## src/rtl/count_display_pkg.sv

```systemverilog
// rtl/count_display_pkg.sv - shared FSM states, segment codes and digit decode
// for count_display_driver.
package count_display_pkg;

  localparam int NUM_W_DEF      = 4;
  localparam int NUM_DIGITS_DEF = 2;
  localparam int SCAN_DIV_DEF   = 4;

  typedef enum logic [1:0] {
    IDLE  = 2'd0,
    SHIFT = 2'd1,
    DONE  = 2'd2
  } conv_state_t;

  // Segment order {g,f,e,d,c,b,a}, active-low
  localparam logic [6:0] SEG_0     = 7'b1000000;
  localparam logic [6:0] SEG_1     = 7'b1111001;
  localparam logic [6:0] SEG_2     = 7'b0100100;
  localparam logic [6:0] SEG_3     = 7'b0110000;
  localparam logic [6:0] SEG_4     = 7'b0011001;
  localparam logic [6:0] SEG_5     = 7'b0010010;
  localparam logic [6:0] SEG_6     = 7'b0000010;
  localparam logic [6:0] SEG_7     = 7'b1111000;
  localparam logic [6:0] SEG_8     = 7'b0000000;
  localparam logic [6:0] SEG_9     = 7'b0010000;
  localparam logic [6:0] SEG_BLANK = 7'b1111111;

  function automatic logic [6:0] digit_to_seg(input logic [3:0] d);
    case (d)
      4'd0:    return SEG_0;
      4'd1:    return SEG_1;
      4'd2:    return SEG_2;
      4'd3:    return SEG_3;
      4'd4:    return SEG_4;
      4'd5:    return SEG_5;
      4'd6:    return SEG_6;
      4'd7:    return SEG_7;
      4'd8:    return SEG_8;
      4'd9:    return SEG_9;
      default: return SEG_BLANK;
    endcase
  endfunction

endpackage

```

## src/rtl/bin2bcd_seq.sv

```systemverilog
// rtl/bin2bcd_seq.sv - sequential shift-add-3 binary to BCD converter.
module bin2bcd_seq
  import count_display_pkg::*;
#(
  parameter int NUM_W      = NUM_W_DEF,
  parameter int NUM_DIGITS = NUM_DIGITS_DEF
) (
  input  logic                    CLK,
  input  logic                    CLEAR_BAR,
  input  logic                    start,
  input  logic [NUM_W-1:0]        bin,
  output logic [4*NUM_DIGITS-1:0] bcd,
  output logic                    done
);

  localparam int BW = 4 * NUM_DIGITS;
  localparam int CW = $clog2(NUM_W + 1);

  conv_state_t      state, state_nx;
  logic [NUM_W-1:0] snap;
  logic [BW-1:0]    sr, sr_adj;
  logic [CW-1:0]    cnt;

  always_comb begin
    sr_adj = sr;
    for (int i = 0; i < NUM_DIGITS; i++) begin
      if (sr[4*i +: 4] >= 4'd5) sr_adj[4*i +: 4] = sr[4*i +: 4] + 4'd3;
    end
  end

  always_comb begin
    state_nx = state;
    done     = 1'b0;
    case (state)
      IDLE:    if (start) state_nx = SHIFT;
      SHIFT:   if (cnt == CW'(NUM_W - 1)) state_nx = DONE;
      DONE: begin
        done     = 1'b1;
        state_nx = IDLE;
      end
      default: state_nx = IDLE;
    endcase
  end

  always_ff @(posedge CLK or negedge CLEAR_BAR) begin
    if (!CLEAR_BAR) begin
      state <= IDLE;
      snap  <= '0;
      sr    <= '0;
      cnt   <= '0;
      bcd   <= '0;
    end else begin
      state <= state_nx;
      case (state)
        IDLE: if (start) begin
          snap <= bin;
          sr   <= '0;
          cnt  <= '0;
        end
        SHIFT: begin
          sr   <= {sr_adj[BW-2:0], snap[NUM_W-1]};
          snap <= snap << 1;
          cnt  <= cnt + 1'b1;
        end
        // Publishing only here keeps a half-converted value off the output
        DONE: bcd <= sr;
        default: ;
      endcase
    end
  end

endmodule

```

## src/rtl/count_display_driver.sv

```systemverilog
// rtl/count_display_driver.sv - count to BCD conversion and multiplexed 7-seg drive;
// LEADING_ZERO_BLANK_EN blanks leading zero digits above digit0.
module count_display_driver
  import count_display_pkg::*;
#(
  parameter int NUM_W      = NUM_W_DEF,
  parameter int NUM_DIGITS = NUM_DIGITS_DEF,
  parameter int SCAN_DIV   = SCAN_DIV_DEF
) (
  input  logic                    CLK,
  input  logic                    CLEAR_BAR,
  input  logic [NUM_W-1:0]        NUM,
  output logic [4*NUM_DIGITS-1:0] BCD,
  output logic                    UPDATE,
  output logic [6:0]              SEG,
  output logic [NUM_DIGITS-1:0]   AN
);

  localparam int IW = (NUM_DIGITS > 1) ? $clog2(NUM_DIGITS) : 1;
  localparam int PW = (SCAN_DIV > 1) ? $clog2(SCAN_DIV) : 1;

  logic [NUM_W-1:0] num_q, last, pend;
  logic             busy, start, done;
  logic [PW-1:0]    pre;
  logic [IW-1:0]    idx;
  logic [3:0]       cur;
  logic [6:0]       seg_nx;
`ifdef LEADING_ZERO_BLANK_EN
  logic             lead;
`endif

  // busy mirrors the engine leaving IDLE, so start is only seen when it can accept
  assign start = !busy && (num_q != last);

  bin2bcd_seq #(
    .NUM_W      (NUM_W),
    .NUM_DIGITS (NUM_DIGITS)
  ) u_conv (
    .CLK       (CLK),
    .CLEAR_BAR (CLEAR_BAR),
    .start     (start),
    .bin       (num_q),
    .bcd       (BCD),
    .done      (done)
  );

  always_ff @(posedge CLK or negedge CLEAR_BAR) begin
    if (!CLEAR_BAR) begin
      num_q  <= '0;
      last   <= '0;
      pend   <= '0;
      busy   <= 1'b0;
      UPDATE <= 1'b0;
    end else begin
      num_q  <= NUM;
      UPDATE <= done;
      if (start) begin
        busy <= 1'b1;
        pend <= num_q;
      end else if (done) begin
        busy <= 1'b0;
        last <= pend;
      end
    end
  end

  always_comb begin
    cur    = BCD[4*idx +: 4];
    seg_nx = digit_to_seg(cur);
`ifdef LEADING_ZERO_BLANK_EN
    lead = (idx != '0);
    for (int j = 0; j < NUM_DIGITS; j++) begin
      if (j >= int'(idx) && BCD[4*j +: 4] != 4'd0) lead = 1'b0;
    end
    if (lead) seg_nx = SEG_BLANK;
`endif
  end

  always_ff @(posedge CLK or negedge CLEAR_BAR) begin
    if (!CLEAR_BAR) begin
      pre <= '0;
      idx <= '0;
      AN  <= ~NUM_DIGITS'(1);
      SEG <= SEG_0;
    end else begin
      if (pre == PW'(SCAN_DIV - 1)) begin
        pre <= '0;
        idx <= (idx == IW'(NUM_DIGITS - 1)) ? '0 : idx + 1'b1;
      end else begin
        pre <= pre + 1'b1;
      end
      AN  <= ~(NUM_DIGITS'(1) << idx);
      SEG <= seg_nx;
    end
  end

endmodule

```

## config.mk

```make
export PLATFORM = asap7
export DESIGN_NAME = count_display_driver
export DESIGN_NICKNAME = d
export VERILOG_FILES = /design/src/rtl/count_display_pkg.sv /design/src/rtl/bin2bcd_seq.sv /design/src/rtl/count_display_driver.sv
export SDC_FILE = /design/constraint.sdc
export NUM_CORES = 1
export LEC_CHECK = 0
export ABC_CLOCK_PERIOD_IN_PS = 219
export BUFFER_PORTS_ARGS = -buffer_cell BUFx2_ASAP7_75t_R
export CELL_PAD_IN_SITES_DETAIL_PLACEMENT = 0
export CELL_PAD_IN_SITES_GLOBAL_PLACEMENT = 1
export CORE_AREA = 2 2 12.2 12.4
export CORNER = BC
export DETAILED_ROUTE_END_ITERATION = 10
export DIE_AREA = 0 0 14.2 14.4
export PLACE_DENSITY_LB_ADDON = 0.25
export SLEW_MARGIN = 10
export SYNTH_ARGS = -nofsm -noshare
export SYNTH_HDL_FRONTEND = slang
export SYNTH_SLANG_ARGS = --single-unit
```

## constraint.sdc

```tcl
# times in ps, capacitances in fF
create_clock -name CLK -period 219 [get_ports CLK]
set_clock_uncertainty 5 [all_clocks]
set_input_delay 0 -clock CLK [delete_from_list [all_inputs] [get_ports CLK]]
set_output_delay 0 -clock CLK [all_outputs]
set_load 2 [all_outputs]
```

## asap7_excerpts/config.mk

```make
# From asap7/config.mk (excerpt)
# The design's config.mk overrides what is set with ?=.
export DONT_USE_CELLS          = *x1p*_ASAP7* *xp*_ASAP7*
export DONT_USE_CELLS          += SDF* ICG*
export MIN_ROUTING_LAYER       ?= M2
export MIN_CLK_ROUTING_LAYER   ?= M4
export MAX_ROUTING_LAYER       ?= M7
```

## asap7_excerpts/tech.lef

```lef
# From asap7/lef/asap7_tech_1x_201209.lef (excerpt)
LAYER M2
  TYPE ROUTING ;
  DIRECTION HORIZONTAL ;
  WIDTH 0.018 ;
  PITCH 0.045 0.036 ;
END M2
LAYER M3
  TYPE ROUTING ;
  DIRECTION VERTICAL ;
  PITCH 0.036 ;
  WIDTH 0.018 ;
END M3
LAYER M4
  TYPE ROUTING ;
  DIRECTION HORIZONTAL ;
  PITCH 0.048 ;
  WIDTH 0.024 ;
END M4
LAYER M5
  TYPE ROUTING ;
  DIRECTION VERTICAL ;
  PITCH 0.048 ;
  WIDTH 0.024 ;
END M5
LAYER M6
  TYPE ROUTING ;
  DIRECTION HORIZONTAL ;
  PITCH 0.064 ;
  WIDTH 0.032 ;
END M6
LAYER M7
  TYPE ROUTING ;
  DIRECTION VERTICAL ;
  PITCH 0.064 ;
  WIDTH 0.032 ;
  TYPE ROUTING ;
  DIRECTION VERTICAL ;
END M7
# From asap7/lef/asap7sc7p5t_28_R_1x_220121a.lef (excerpt)
SITE asap7sc7p5t
  CLASS CORE ;
  SIZE 0.054 BY 0.270 ;
END asap7sc7p5t
```

## asap7_excerpts/setRC.tcl

```tcl
# From asap7/setRC.tcl (excerpt)
# kohm/um and fF/um, for estimates until the routed wires are extracted.
set_layer_rc -layer M2 -resistance 4.62311E-02 -capacitance 1.84542E-01
set_layer_rc -layer M3 -resistance 3.63251E-02 -capacitance 1.53955E-01
set_layer_rc -layer M4 -resistance 2.03083E-02 -capacitance 1.89434E-01
set_layer_rc -layer M5 -resistance 1.93005E-02 -capacitance 1.71593E-01
set_layer_rc -layer M6 -resistance 1.18619E-02 -capacitance 1.76146E-01
set_layer_rc -layer M7 -resistance 1.25311E-02 -capacitance 1.47030E-01
set_wire_rc -signal -resistance 3.23151E-02 -capacitance 1.73323E-01
set_wire_rc -clock -resistance 5.13971E-02 -capacitance 1.44549E-01
```

## asap7_excerpts/cells.lib

```liberty
/* An excerpt, not the whole library; the values are those that the flow read. It holds, for a
   selection of cell families, the type with the most total area after synthesis (run 1). It also
   covers part of the worst setup path after layout (run 1). Delay tables are given for some arcs of
   that path, cut to the rows and columns near its slews and loads. Of an arc's conditions, only
   those that set its delay on the path are kept. The other tables are samples, cut to their first
   index points. Units and nominal conditions, the same in each file, are given once. Other cells,
   attributes and tables are omitted. */
/* asap7/lib/NLDM/asap7sc7p5t_AO_RVT_FF_nldm_211120.lib.gz */
library (asap7sc7p5t_AO_RVT_FF_nldm_211120) {
  delay_model : table_lookup;
  capacitive_load_unit (1,ff);
  leakage_power_unit : "1pW";
  time_unit : "1ps";
  voltage_unit : "1V";
  nom_temperature : 0;
  nom_voltage : 0.77;
  operating_conditions (PVT_0P77V_0C) {
    process : 1;
    temperature : 0;
    voltage : 0.77;
  }
  lu_table_template (delay_template_7x7_x1) {
    variable_1 : input_net_transition;
    variable_2 : total_output_net_capacitance;
  }
  power_lut_template (power_template_7x7_x1) {
    variable_1 : input_transition_time;
    variable_2 : total_output_net_capacitance;
  }
  cell (AOI21x1_ASAP7_75t_R) {
    area : 0.11664;
    leakage_power () {
      value : 80.7926;
    }
    pin (Y) {
      direction : output;
      function : "(!A1 * !B) + (!A2 * !B)";
      max_capacitance : 23.04;
      timing () {
        related_pin : "A2";
        timing_sense : negative_unate;
        timing_type : combinational;
        cell_rise (delay_template_7x7_x1) {
          index_1 ("20, 40, 80");
          index_2 ("0.36, 0.72, 1.44");
          values ( \
            "9.39493, 10.5845, 12.7651", \
            "11.7534, 13.1869, 15.8286", \
            "15.2158, 17.0023, 20.3459" \
          );
        }
      }
      internal_power () {
        related_pin : "B";
        when : "(!A1 * !A2)";
        rise_power (power_template_7x7_x1) {
          index_1 ("5, 10, 20");
          index_2 ("0.36, 0.72");
          values ( \
            "0.3248, 0.329582", \
            "0.319334, 0.321987", \
            "0.323579, 0.324528" \
          );
        }
      }
    }
    pin (A1) {
      direction : input;
      capacitance : 1.23979;
    }
    pin (A2) {
      direction : input;
      capacitance : 1.08977;
    }
    pin (B) {
      direction : input;
      capacitance : 1.24162;
    }
  }
}
/* asap7/lib/NLDM/asap7sc7p5t_INVBUF_RVT_FF_nldm_220122.lib.gz */
library (asap7sc7p5t_INVBUF_RVT_FF_nldm_211120) {
  lu_table_template (delay_template_7x7_x1) {
    variable_1 : input_net_transition;
    variable_2 : total_output_net_capacitance;
  }
  cell (BUFx3_ASAP7_75t_R) {
    area : 0.08748;
    pin (Y) {
      direction : output;
      function : "A";
      max_capacitance : 92.16;
      timing () {
        related_pin : "A";
        timing_sense : positive_unate;
        timing_type : combinational;
        cell_fall (delay_template_7x7_x1) {
          index_1 ("5, 10, 20");
          index_2 ("2.88, 5.76");
          values ( \
            "13.7857, 16.5021", \
            "15.4008, 18.1104", \
            "18.4813, 21.196" \
          );
        }
      }
    }
    pin (A) {
      direction : input;
      capacitance : 0.693513;
    }
  }
  cell (INVx1_ASAP7_75t_R) {
    area : 0.04374;
    leakage_power () {
      value : 32.6162;
    }
    pin (Y) {
      direction : output;
      function : "!A";
      max_capacitance : 46.08;
    }
    pin (A) {
      direction : input;
      capacitance : 0.683716;
    }
  }
}
/* asap7/lib/NLDM/asap7sc7p5t_SIMPLE_RVT_FF_nldm_211120.lib.gz */
library (asap7sc7p5t_SIMPLE_RVT_FF_nldm_250407) {
  lu_table_template (delay_template_7x7) {
    variable_1 : input_net_transition;
    variable_2 : total_output_net_capacitance;
  }
  cell (AND3x1_ASAP7_75t_R) {
    area : 0.08748;
    cell_leakage_power : 64.4823;
    leakage_power () {
      value : 64.4823;
    }
    pin (Y) {
      direction : output;
      function : "(A * B * C)";
      max_capacitance : 46.08;
    }
    pin (A) {
      direction : input;
      capacitance : 0.653322;
    }
    pin (B) {
      direction : input;
      capacitance : 0.612447;
    }
    pin (C) {
      direction : input;
      capacitance : 0.645417;
    }
  }
  cell (NAND2x1_ASAP7_75t_R) {
    area : 0.08748;
    pin (Y) {
      direction : output;
      function : "(!A) + (!B)";
      max_capacitance : 46.08;
      timing () {
        related_pin : "B";
        timing_sense : negative_unate;
        timing_type : combinational;
        cell_rise (delay_template_7x7) {
          index_1 ("10, 20");
          index_2 ("1.44, 2.88, 5.76");
          values ( \
            "9.91639, 13.8902, 21.6295", \
            "12.84, 17.2648, 25.0184" \
          );
        }
      }
    }
    pin (A) {
      direction : input;
      capacitance : 1.07898;
    }
    pin (B) {
      direction : input;
      capacitance : 1.08055;
    }
  }
  cell (NAND2x2_ASAP7_75t_R) {
    area : 0.1458;
    pin (Y) {
      direction : output;
      function : "(!A) + (!B)";
      max_capacitance : 92.16;
      timing () {
        related_pin : "B";
        timing_sense : negative_unate;
        timing_type : combinational;
        cell_fall (delay_template_7x7) {
          index_1 ("10, 20, 40");
          index_2 ("1.44, 2.88, 5.76");
          values ( \
            "6.33679, 8.18775, 11.2237", \
            "7.66387, 10.1078, 13.9841", \
            "9.16517, 12.4305, 17.5801" \
          );
        }
      }
    }
    pin (A) {
      direction : input;
      capacitance : 2.09909;
    }
    pin (B) {
      direction : input;
      capacitance : 2.22176;
    }
  }
  cell (OR4x2_ASAP7_75t_R) {
    area : 0.11664;
    pin (Y) {
      direction : output;
      function : "(A) + (B) + (C) + (D)";
      max_capacitance : 92.16;
      timing () {
        related_pin : "C";
        timing_sense : positive_unate;
        timing_type : combinational;
        cell_fall (delay_template_7x7) {
          index_1 ("10, 20, 40");
          index_2 ("1.44, 2.88");
          values ( \
            "32.0426, 35.3186", \
            "33.772, 37.0467", \
            "37.1491, 40.4303" \
          );
        }
      }
    }
    pin (A) {
      direction : input;
      capacitance : 0.656953;
    }
    pin (B) {
      direction : input;
      capacitance : 0.61397;
    }
    pin (C) {
      direction : input;
      capacitance : 0.611683;
    }
    pin (D) {
      direction : input;
      capacitance : 0.629715;
    }
  }
  cell (XOR2x1_ASAP7_75t_R) {
    area : 0.17496;
    pin (Y) {
      direction : output;
      function : "(A * !B) + (!A * B)";
      max_capacitance : 46.08;
      timing () {
        related_pin : "B";
        timing_sense : positive_unate;
        timing_type : combinational;
        when : "!A";
        cell_fall (delay_template_7x7) {
          index_1 ("20, 40");
          index_2 ("0.72, 1.44, 2.88");
          values ( \
            "20.2538, 21.6601, 24.0273", \
            "25.0062, 26.4645, 28.917" \
          );
        }
      }
    }
    pin (A) {
      direction : input;
      capacitance : 1.70045;
    }
    pin (B) {
      direction : input;
      capacitance : 1.69692;
    }
  }
}
/* asap7/lib/NLDM/asap7sc7p5t_SEQ_RVT_FF_nldm_220123.lib */
library (asap7sc7p5t_SEQ_RVT_FF_nldm_220123) {
  lu_table_template (delay_template_7x7) {
    variable_1 : input_net_transition;
    variable_2 : total_output_net_capacitance;
  }
  power_lut_template (passive_power_template_7x1) {
    variable_1 : input_transition_time;
  }
  cell (DFFASRHQNx1_ASAP7_75t_R) {
    area : 0.37908;
    leakage_power () {
      value : 190.671;
    }
    pin (QN) {
      direction : output;
      function : "IQN";
      max_capacitance : 46.08;
      timing () {
        related_pin : "CLK";
        timing_sense : non_unate;
        timing_type : rising_edge;
        cell_fall (delay_template_7x7) {
          index_1 ("20, 40, 80");
          index_2 ("1.44, 2.88, 5.76");
          values ( \
            "44.7739, 51.0991, 60.73", \
            "48.9207, 55.2367, 64.8754", \
            "54.4289, 60.7485, 70.3828" \
          );
        }
      }
    }
    pin (CLK) {
      direction : input;
      capacitance : 0.503152;
      internal_power () {
        when : "(!D * !RESETN * !SETN * !QN)";
        rise_power (passive_power_template_7x1) {
          index_1 ("5, 10, 20");
          values ( \
            "0.3345, 0.32966, 0.324972" \
          );
        }
      }
    }
    pin (D) {
      direction : input;
      capacitance : 0.623429;
    }
    pin (RESETN) {
      direction : input;
      capacitance : 0.802909;
    }
    pin (SETN) {
      direction : input;
      capacitance : 1.16446;
    }
    ff (IQN,IQNN) {
      clear : "!SETN";
      clocked_on : "CLK";
      next_state : "!D";
      preset : "!RESETN";
    }
  }
}
```

# --- The excerpt's cells in the synthesized netlist (run 1) ---
synth_cells_by_type:
  columns: ["cell", "count", "total_area_um2"]
  rows:
  - ["DFFASRHQNx1", 51, 19.333]
  - ["AOI21x1", 13, 1.516]
  - ["INVx1", 29, 1.268]
  - ["AND3x1", 14, 1.225]
  - ["NAND2x1", 14, 1.225]
  - ["XOR2x1", 1, 0.175]
  - ["NAND2x2", 1, 0.146]
  - ["OR4x2", 1, 0.117]
  - ["types not in the excerpt (21)", 102, 10.600]
  - ["total", 226, 35.604]

# --- Worst setup path after layout (run 1), arc by arc ---
# Loads are pin plus wire capacitance. Wire resistance can move a delay away from a plain table lookup.
layout_path_start:
  path_type: "flip-flop to flip-flop"
  launch_clk_at_ps: 42.1
layout_arcs:
  columns: ["cell", "pins", "edges", "input_wire_delay_ps", "input_transition_ps", "fanout", "output_load_fF", "cell_delay_ps", "out_arrival_ps"]
  rows:
  - ["DFFASRHQNx1", "CLK -> QN", "rise -> fall", 0.0, 34.6, 3, 3.62, 56.5, 98.6]
  - ["XOR2x1", "B -> Y", "fall -> fall", 0.3, 31.4, 1, 0.80, 23.1, 122.0]
  - ["OR4x2", "C -> Y", "fall -> fall", 0.1, 13.7, 2, 1.98, 33.9, 155.9]
  - ["BUFx3", "A -> Y", "fall -> fall", 0.1, 13.5, 5, 4.19, 17.6, 173.6]
  - ["NAND2x1", "B -> Y", "fall -> rise", 0.2, 10.7, 2, 2.03, 11.7, 185.6]
  - ["BUFx6f", "A -> Y", "rise -> rise", 0.1, 25.8, 11, 12.87, 20.9, 206.6]
  - ["NAND2x2", "B -> Y", "rise -> fall", 1.5, 18.1, 4, 4.79, 12.0, 220.0]
  - ["AOI21x1", "A2 -> Y", "fall -> rise", 0.4, 22.5, 1, 0.68, 10.8, 231.2]
layout_path_end:
  arrival_time_ps: 231.2
  required_ps: 242.8
  slack_ps: 11.5

==> summary.md, run 1 <==
| Metric | Value |
|---|---|
| Status | `completed` |
| Slew margin rel. | `0.756` |
| GP Congestion | `~0.50` |
| Overall Power | `1.72 mW` |
| Startpoint Class | `flip-flop` |
| GRT Total Usage | `0.0394` |
| Worst Reg-to-Reg Cells | `7` |
| Layout area overhead | `23.8%` |
| Hold depth | `6` |
| Final ANT Viol Nets | `0` |
| Ys Warns | `1` |
| Largest net degree at the start of global routing | `32` |
| Core area | `101 sq um` |
| Largest cells by area after synthesis | `DFFASRHQNx1, AOI21x1, AO21x1` |
| CP Max Fanout | `11` |
| Setup_tns | `0 ps` |
| Tmin final | `between 200 and 250 ps` |
| CP Data Arrival Time | `between 200 and 250 ps` |
| Pwr per Cell Area | `roughly 40,000 nW/um^2` |
| Unique masters post-synth | `29` |
| Top_reg_cell synth | `DFFASRHQNx1` |
| # DRC | `0` |
| Via count | `roughly 2,300` |
| Initial Utilization | `0.353` |
| First-pass GRT wire length | `1050 um` |
| Final period util | `0.947` |
| Port Buffers | `23` |
| Critical-path cell list | `XOR2x1 > OR4x2 > BUFx3 > NAND2x1 > BUFx6f > NAND2x2 > AOI21x1` |
| Worst vdd ir | `8.64 mV` |
| Dpl cell area | `between 40 and 50 sq um` |
| CTS Buf Count | `5` |
| Top Ports | `24` |
| GRT overflow | `0` |
| Static Leak | `around 20 nW` |
| Synth area leader | `DFFASRHQNx1` |
| N_diodes | `0` |
| Max incr delay on CP | `around 56 ps` |
| Worst Path Required | `between 200 and 250 ps` |
| Mapped Avg Cell Area | `0.158 sq um` |
| Final Setup Violations | `0` |
| DR vias/cell | `~5.6` |
| Dpl hpwl | `452 um` |
| Worst-Skew Late Latency | `about 44 ps` |
| H-tree depth | `2` |
| CTS tree | `built` |
| Share of the synthesized area in the top cell type | `0.543` |
| Die area | `roughly 200 sq um` |
| Synthesis-stage register bit count | `51` |
| Postcts setup bufs | `0` |
| Max Freq | `between 4 and 5 GHz` |
| Commonest non-fill, non-tap cell in the layout | `BUFx2` |
| Hold Crit Class | `in2reg` |
| Row cnt | `37` |
| Routed wire length | `632 um` |
| Pre-CTS setup slack | `between 15 and 20 ps` |
| Synth Instances | `226` |
| DRT iter0 DRCs | `46` |
| Root Driver | `BUFx2` |
| Nets | `between 300 and 400` |
| Commonest non-fill, non-tap cells in the layout | `BUFx2, DFFASRHQNx1, TIEHIx1, INVx1, AO21x1` |
| Register area share after synthesis | `0.543` |
| Die Height | `~14 um` |
| Final Hold Viols | `0` |
| Die X | `between 10 and 15 um` |
| Drt wl/cell | `roughly 1.6 um` |
| Setup CP Type | `reg2reg` |
| Total of max-cap violations | `0` |
| Ys async rst share | `1.00` |
| CP bufs+invs | `2` |
| Vias in the first global route | `2,079` |
| CP max-delay cell | `DFFASRHQNx1` |
| Sink Count | `between 50 and 60` |
| Pre-antenna DRT Iters | `3` |
| Layout cell share with drive strength beyond 1 | `0.316` |
| RSZ-0062 raised after global routing | `no` |
| CP Capture Type | `flip-flop` |
| Worst setup margin | `11.5 ps` |
| Post-route cell area | `roughly 44 sq um` |
| Worst-case clock buffer depth | `2` |
| Clock transition at path regs | `roughly 35 ps` |
| WP depth | `7` |
| Worst-margin pin slew | `between 70 and 80 ps` |
| Final max-slew violation count | `0` |
| Crit-path leading delay family | `simple AND/OR/NAND/NOR gates` |
| Cell area after synthesis | `35.6 sq um` |
## synth_stat cells, types with 2 or more instances
| master | instances |
|---|---|
| NAND2x1 | 14 |
| AO32x1 | 2 |
| OAI22x1 | 7 |
| OR3x1 | 10 |
| OR2x2 | 2 |
| XOR2x2 | 4 |
| BUFx2 | 11 |
| AND3x1 | 14 |
| DFFASRHQNx1 | 51 |
| INVx1 | 29 |
| OA21x2 | 12 |
| AOI21x1 | 13 |
| AO21x1 | 15 |
| NOR2x1 | 12 |
| AND2x2 | 8 |
| XNOR2x2 | 3 |
| OAI21x1 | 5 |
| AO21x2 | 3 |
## per-stage QoR
| step | utilization | std cells | hold slack [ps] |
|---|---|---|---|
| detailed placement | 0.411 | 370 | -3.82 |
| global route | 0.437 | 403 | 5.68 |
| floorplan | - | 276 | -30.8 |
| CTS | 0.436 | 402 | 0.989 |
| global placement | 0.411 | 370 | -3.86 |
| finish | 0.437 | 403 | 7.27 |
## area by class of cell
class                      count  area, sq um
tap                           74         2.16
timing repair buffer          58         4.55
fill                         540         56.8
clock inverter                 1       0.0875
sequential                    51         19.3
clock buffer                   7        0.714
multi-input combinational    131         13.7
tie                           51         2.23
inverter                      30         1.33
## registers in the layout, summed over array words and instances, names as in the netlist, 2 cells and up
signal        count
pre               2
u_conv.state      2
last              4
AN                2
num_q             4
u_conv.snap       4
pend              4
u_conv.cnt        3
SEG               7
u_conv.bcd        8
u_conv.sr         8
## path summary, 6_finish.rpt
path | start | endpoint | slack (ps)
worst min-delay path | NUM[3] | num_q[3]$_DFF_PN0_ | 7
max in group asynchronous | CLEAR_BAR | AN[1]$_DFF_PN1_ | 155
worst max-delay path | num_q[3]$_DFF_PN0_ | last[2]$_DFFE_PN0P_ | 12
worst max register to register | num_q[3]$_DFF_PN0_ | last[2]$_DFFE_PN0P_ | 12
worst min register to register | pre[0]$_DFF_PN0_ | pre[0]$_DFF_PN0_ | 31
min in group asynchronous | CLEAR_BAR | SEG[1]$_DFF_PN0_ | 11
## metal layers
layer	global-route usage	vias up	wire, um
M3	0.0798	60	328
M5	0.00817	0	10
M4	0.0145	11	39
M2	0.0894	1296	254
M6	0	0	0
M7	0	-	0
M1	-	887	-
## power breakdown
group | internal [mW] | switching, mW | total [mW] | leakage, nW
Clock | 0.0759 | 0.115 | 0.191 | 0.587
Sequential | 0.531 | 0.133 | 0.664 | 5.91
Combinational | 0.441 | 0.429 | 0.870 | 13.2
## worst reg2reg max path: cells and delay by family, from the launching register on
kind | cells | stage delay (ps)
and+or+nand+nor | 3 | 59
DFF | 1 | 56
buffers and inverters | 2 | 39
xor gates and xnor gates | 1 | 23
AOI/OAI and AO/OA | 1 | 11
## what timing repair did
action	in CTS	in global routing
hold endpoints to repair	24	3
resized for setup	0	0
hold buffers	24	1
## logic make-up (layout without fill, tap and decap cells)
| logic type | Yosys count | in the layout | share of synthesized area |
|---|---|---|---|
| AOI/OAI and AO/OA | 60 | 60 | 0.189 |
| buffers and inverters | 43 | 96 | 0.0713 |
| DFF | 51 | 51 | 0.543 |
| other | 1 | 51 | 0.00123 |
| xor gates and xnor gates | 8 | 8 | 0.0364 |
| and+or+nand+nor | 63 | 63 | 0.159 |
Power figures use the tool's default switching activity.
==> run 2: changes to the inputs <==
Settings changed: REMOVE_ABC_BUFFERS from default to 1, SLEW_MARGIN 10 to 30.
==> run 2 against run 1 <==
Net effect: final cell count unchanged; critical path depth decreased by 2; total power decreased by 3.5%; die area unchanged; global-route usage about the same; non-clock buffer count unchanged; flip-flop and latch count unchanged; critical path type unchanged; maximum frequency decreased by 2.2%; clock power decreased by 17%; largest cell class unchanged; core utilization decreased by 0.38 points.
==> summary.md, run 2 (same netlist as run 1, synthesis figures left out) <==
| Metric | Value |
|---|---|
| Slew margin rel. | `0.621 (-0.135)` |
| Die area | `204 sq um (unchanged)` |
| CP max-delay cell | `DFFASRHQNx1` |
| Layout area overhead | `22.8%` |
| Layout cell share with drive strength beyond 1 | `0.316 (unchanged)` |
| Worst Path Required | `243 ps (about the same)` |
| Worst-case clock buffer depth | `2 (unchanged)` |
| Via count | `2,260 (+0.27%)` |
| Pwr per Cell Area | `38,100 nW/um^2 (-2.7%)` |
| Final ANT Viol Nets | `0 (unchanged)` |
| Drt wl/cell | `1.54 um (-1.6%)` |
| Startpoint Class | `flip-flop` |
| CP Capture Type | `flip-flop` |
| CTS Buf Count | `5 (unchanged)` |
| Max Freq | `4.72 GHz (-2.2%)` |
| Commonest non-fill, non-tap cells in the layout | `BUFx2, DFFASRHQNx1, TIEHIx1, INVx1, AO21x1` |
| Largest net degree at the start of global routing | `37 (+16%)` |
| Critical-path cell list | `XOR2x1 > OR4x2 > AO31x2 > AO21x1 > OAI21x1` |
| Row cnt | `37 (unchanged)` |
| Number of buffers inserted by hold repair at cts | `25 (+4.2%)` |
| First-pass GRT wire length | `1060 um (+1.1%)` |
| Top Ports | `24 (unchanged)` |
| Sink Count | `51 (unchanged)` |
| Biggest regs | `u_conv.bcd: 8 flops, u_conv.sr: 8 flops, SEG: 7 flops` |
| Tmin final | `212 ps (+4.59 ps)` |
| Status | `completed` |
| RSZ-0062 raised after global routing | `no` |
| Vias in the first global route | `2,209 (+6.3%)` |
| Die X | `14.2 um (unchanged)` |
| GRT Total Usage | `0.0393 (-0.000167)` |
| Max incr delay on CP | `55 ps (-2 ps)` |
| Final Hold Viols | `0 (unchanged)` |
| Worst vdd ir | `9.14 mV (+5.9%)` |
| Dpl hpwl | `452 um (about the same)` |
| R2R Path End | `u_conv.sr[1]$_DFFE_PN0P_` |
| WL M3 | `330 um (+0.61%)` |
| Nets | `334 (unchanged)` |
| # DRC | `0 (unchanged)` |
| Setup CP Type | `reg2reg` |
| Final max-slew violation count | `0 (unchanged)` |
| CTS tree | `built` |
| GP Congestion | `0.527 (+6.2%)` |
| Final period util | `0.968 (+0.0210)` |
| Clock transition at path regs | `36 ps (about the same)` |
| Reg-to-reg startpoint | `last[3]$_DFFE_PN0P_` |
| Commonest non-fill, non-tap cell in the layout | `BUFx2` |
| Worst setup margin | `6.96 ps (-4.59 ps)` |
| Postcts setup bufs | `0 (unchanged)` |
| GRT overflow | `0 (unchanged)` |
| Core area | `101 sq um (unchanged)` |
| Worst Reg-to-Reg Cells | `5 (-2)` |
| DRT M2 WL | `241 um (-5.1%)` |
| Post_cts resized | `0 (unchanged)` |
| R2r setup slk | `7 ps (-5 ps)` |
| Initial Utilization | `0.353 (unchanged)` |
| M4 WL | `41 um (+5.1%)` |
| Crit-path leading delay family | `compound AO/OA/AOI/OAI gates` |
| CP Data Arrival Time | `236 ps (+5 ps)` |
| N_diodes | `0 (unchanged)` |
| CP Max Fanout | `17 (+6)` |
| Pre-antenna DRT Iters | `3 (unchanged)` |
| Setup_tns | `0 ps (unchanged)` |
| H-tree depth | `2 (unchanged)` |
| Die Height | `14.4 um (unchanged)` |
| Port Buffers | `23 (unchanged)` |
| Routed wire length | `622 um (-1.6%)` |
| DR vias/cell | `5.61 (+0.27%)` |
| Hold Crit Class | `in2async` |
| Pre-CTS setup slack | `15.9 ps (-3.21 ps)` |
| Fillers | `524 (-3.0%)` |
| Final Setup Violations | `0 (unchanged)` |
| Root Driver | `BUFx2` |
| Worst-margin pin slew | `121 ps (+43.2 ps)` |
| Static Leak | `19.1 nW (-2.8%)` |
| Worst-Skew Late Latency | `44 ps (about the same)` |
| DRT iter0 DRCs | `65 (+41%)` |
| Total of max-cap violations | `0 (unchanged)` |
| CP bufs+invs | `0 (-2)` |
[run 2: cell count changes in the layout (fill, tap and decap cells not counted), sizes merged]
cell and change:
BUF -2, INV +2
[run 2: stage by stage]
| step | power [mW] | instances | util | area, sq um | hold slack [ps] |
|---|---|---|---|---|---|
| after floorplan | 1.34 | 263 | - | 36.6 | -30.8 |
| after global placement | 1.51 | 370 | 0.409 | 41.3 | -3.89 |
| after detailed placement | 1.52 | 370 | 0.409 | 41.3 | -3.84 |
| after CTS | 1.68 | 403 | 0.433 | 43.7 | 5.38 |
| after global routing | 1.74 | 403 | 0.433 | 43.7 | 4.69 |
| final | 1.66 | 403 | 0.433 | 43.7 | 6.07 |
[run 2: how the worst max path moves through the flow]
stage / slack [ps] / startpoint / cells after the start / endpoint
floorplan: 3 / num_q[3]$_DFF_PN0_ / 5 / u_conv.sr[3]$_DFFE_PN0P_
global placement: 17 / last[3]$_DFFE_PN0P_ / 5 / u_conv.sr[1]$_DFFE_PN0P_
detailed placement: 16 / last[3]$_DFFE_PN0P_ / 5 / u_conv.sr[1]$_DFFE_PN0P_
CTS: 8 / last[3]$_DFFE_PN0P_ / 5 / u_conv.sr[1]$_DFFE_PN0P_
global route: 3 / last[3]$_DFFE_PN0P_ / 5 / u_conv.sr[1]$_DFFE_PN0P_
finish: 7 / last[3]$_DFFE_PN0P_ / 5 / u_conv.sr[1]$_DFFE_PN0P_
[run 2: power breakdown]
| part | total (mW) | switching (mW) | internal (mW) | leakage [nW] |
|---|---|---|---|---|
| Combinational | 0.842 | 0.422 | 0.420 | 12.8 |
| Sequential | 0.664 | 0.132 | 0.531 | 5.91 |
| Clock | 0.159 | 0.118 | 0.0402 | 0.381 |
[run 2: layer usage]
| metal | global-route usage | share of wire |
|---|---|---|
| M2 | 0.0851 | 0.39 |
| M7 | 0 | 0 |
| M3 | 0.0847 | 0.53 |
| M6 | 0 | 0 |
| M4 | 0.0104 | 0.066 |
| M5 | 0.00934 | 0.014 |
[run 2: cell type report]
type	count	area, sq um	area share
timing repair buffer	58	4.37	0.100
inverter	30	1.33	0.0304
clock buffer	5	0.365	0.00834
multi-input combinational	131	13.7	0.313
tap	74	2.16	0.0494
clock inverter	3	0.233	0.00534
tie	51	2.23	0.0510
sequential	51	19.3	0.442
[run 2: worst register-to-register path: cells and delay by family (launching register included)]
kind             cells  stage delay (ps)
AND/OR/NAND/NOR      1               40
XOR/XNOR             1               21
AO/OA/AOI/OAI        3               77
flip-flops           1               55
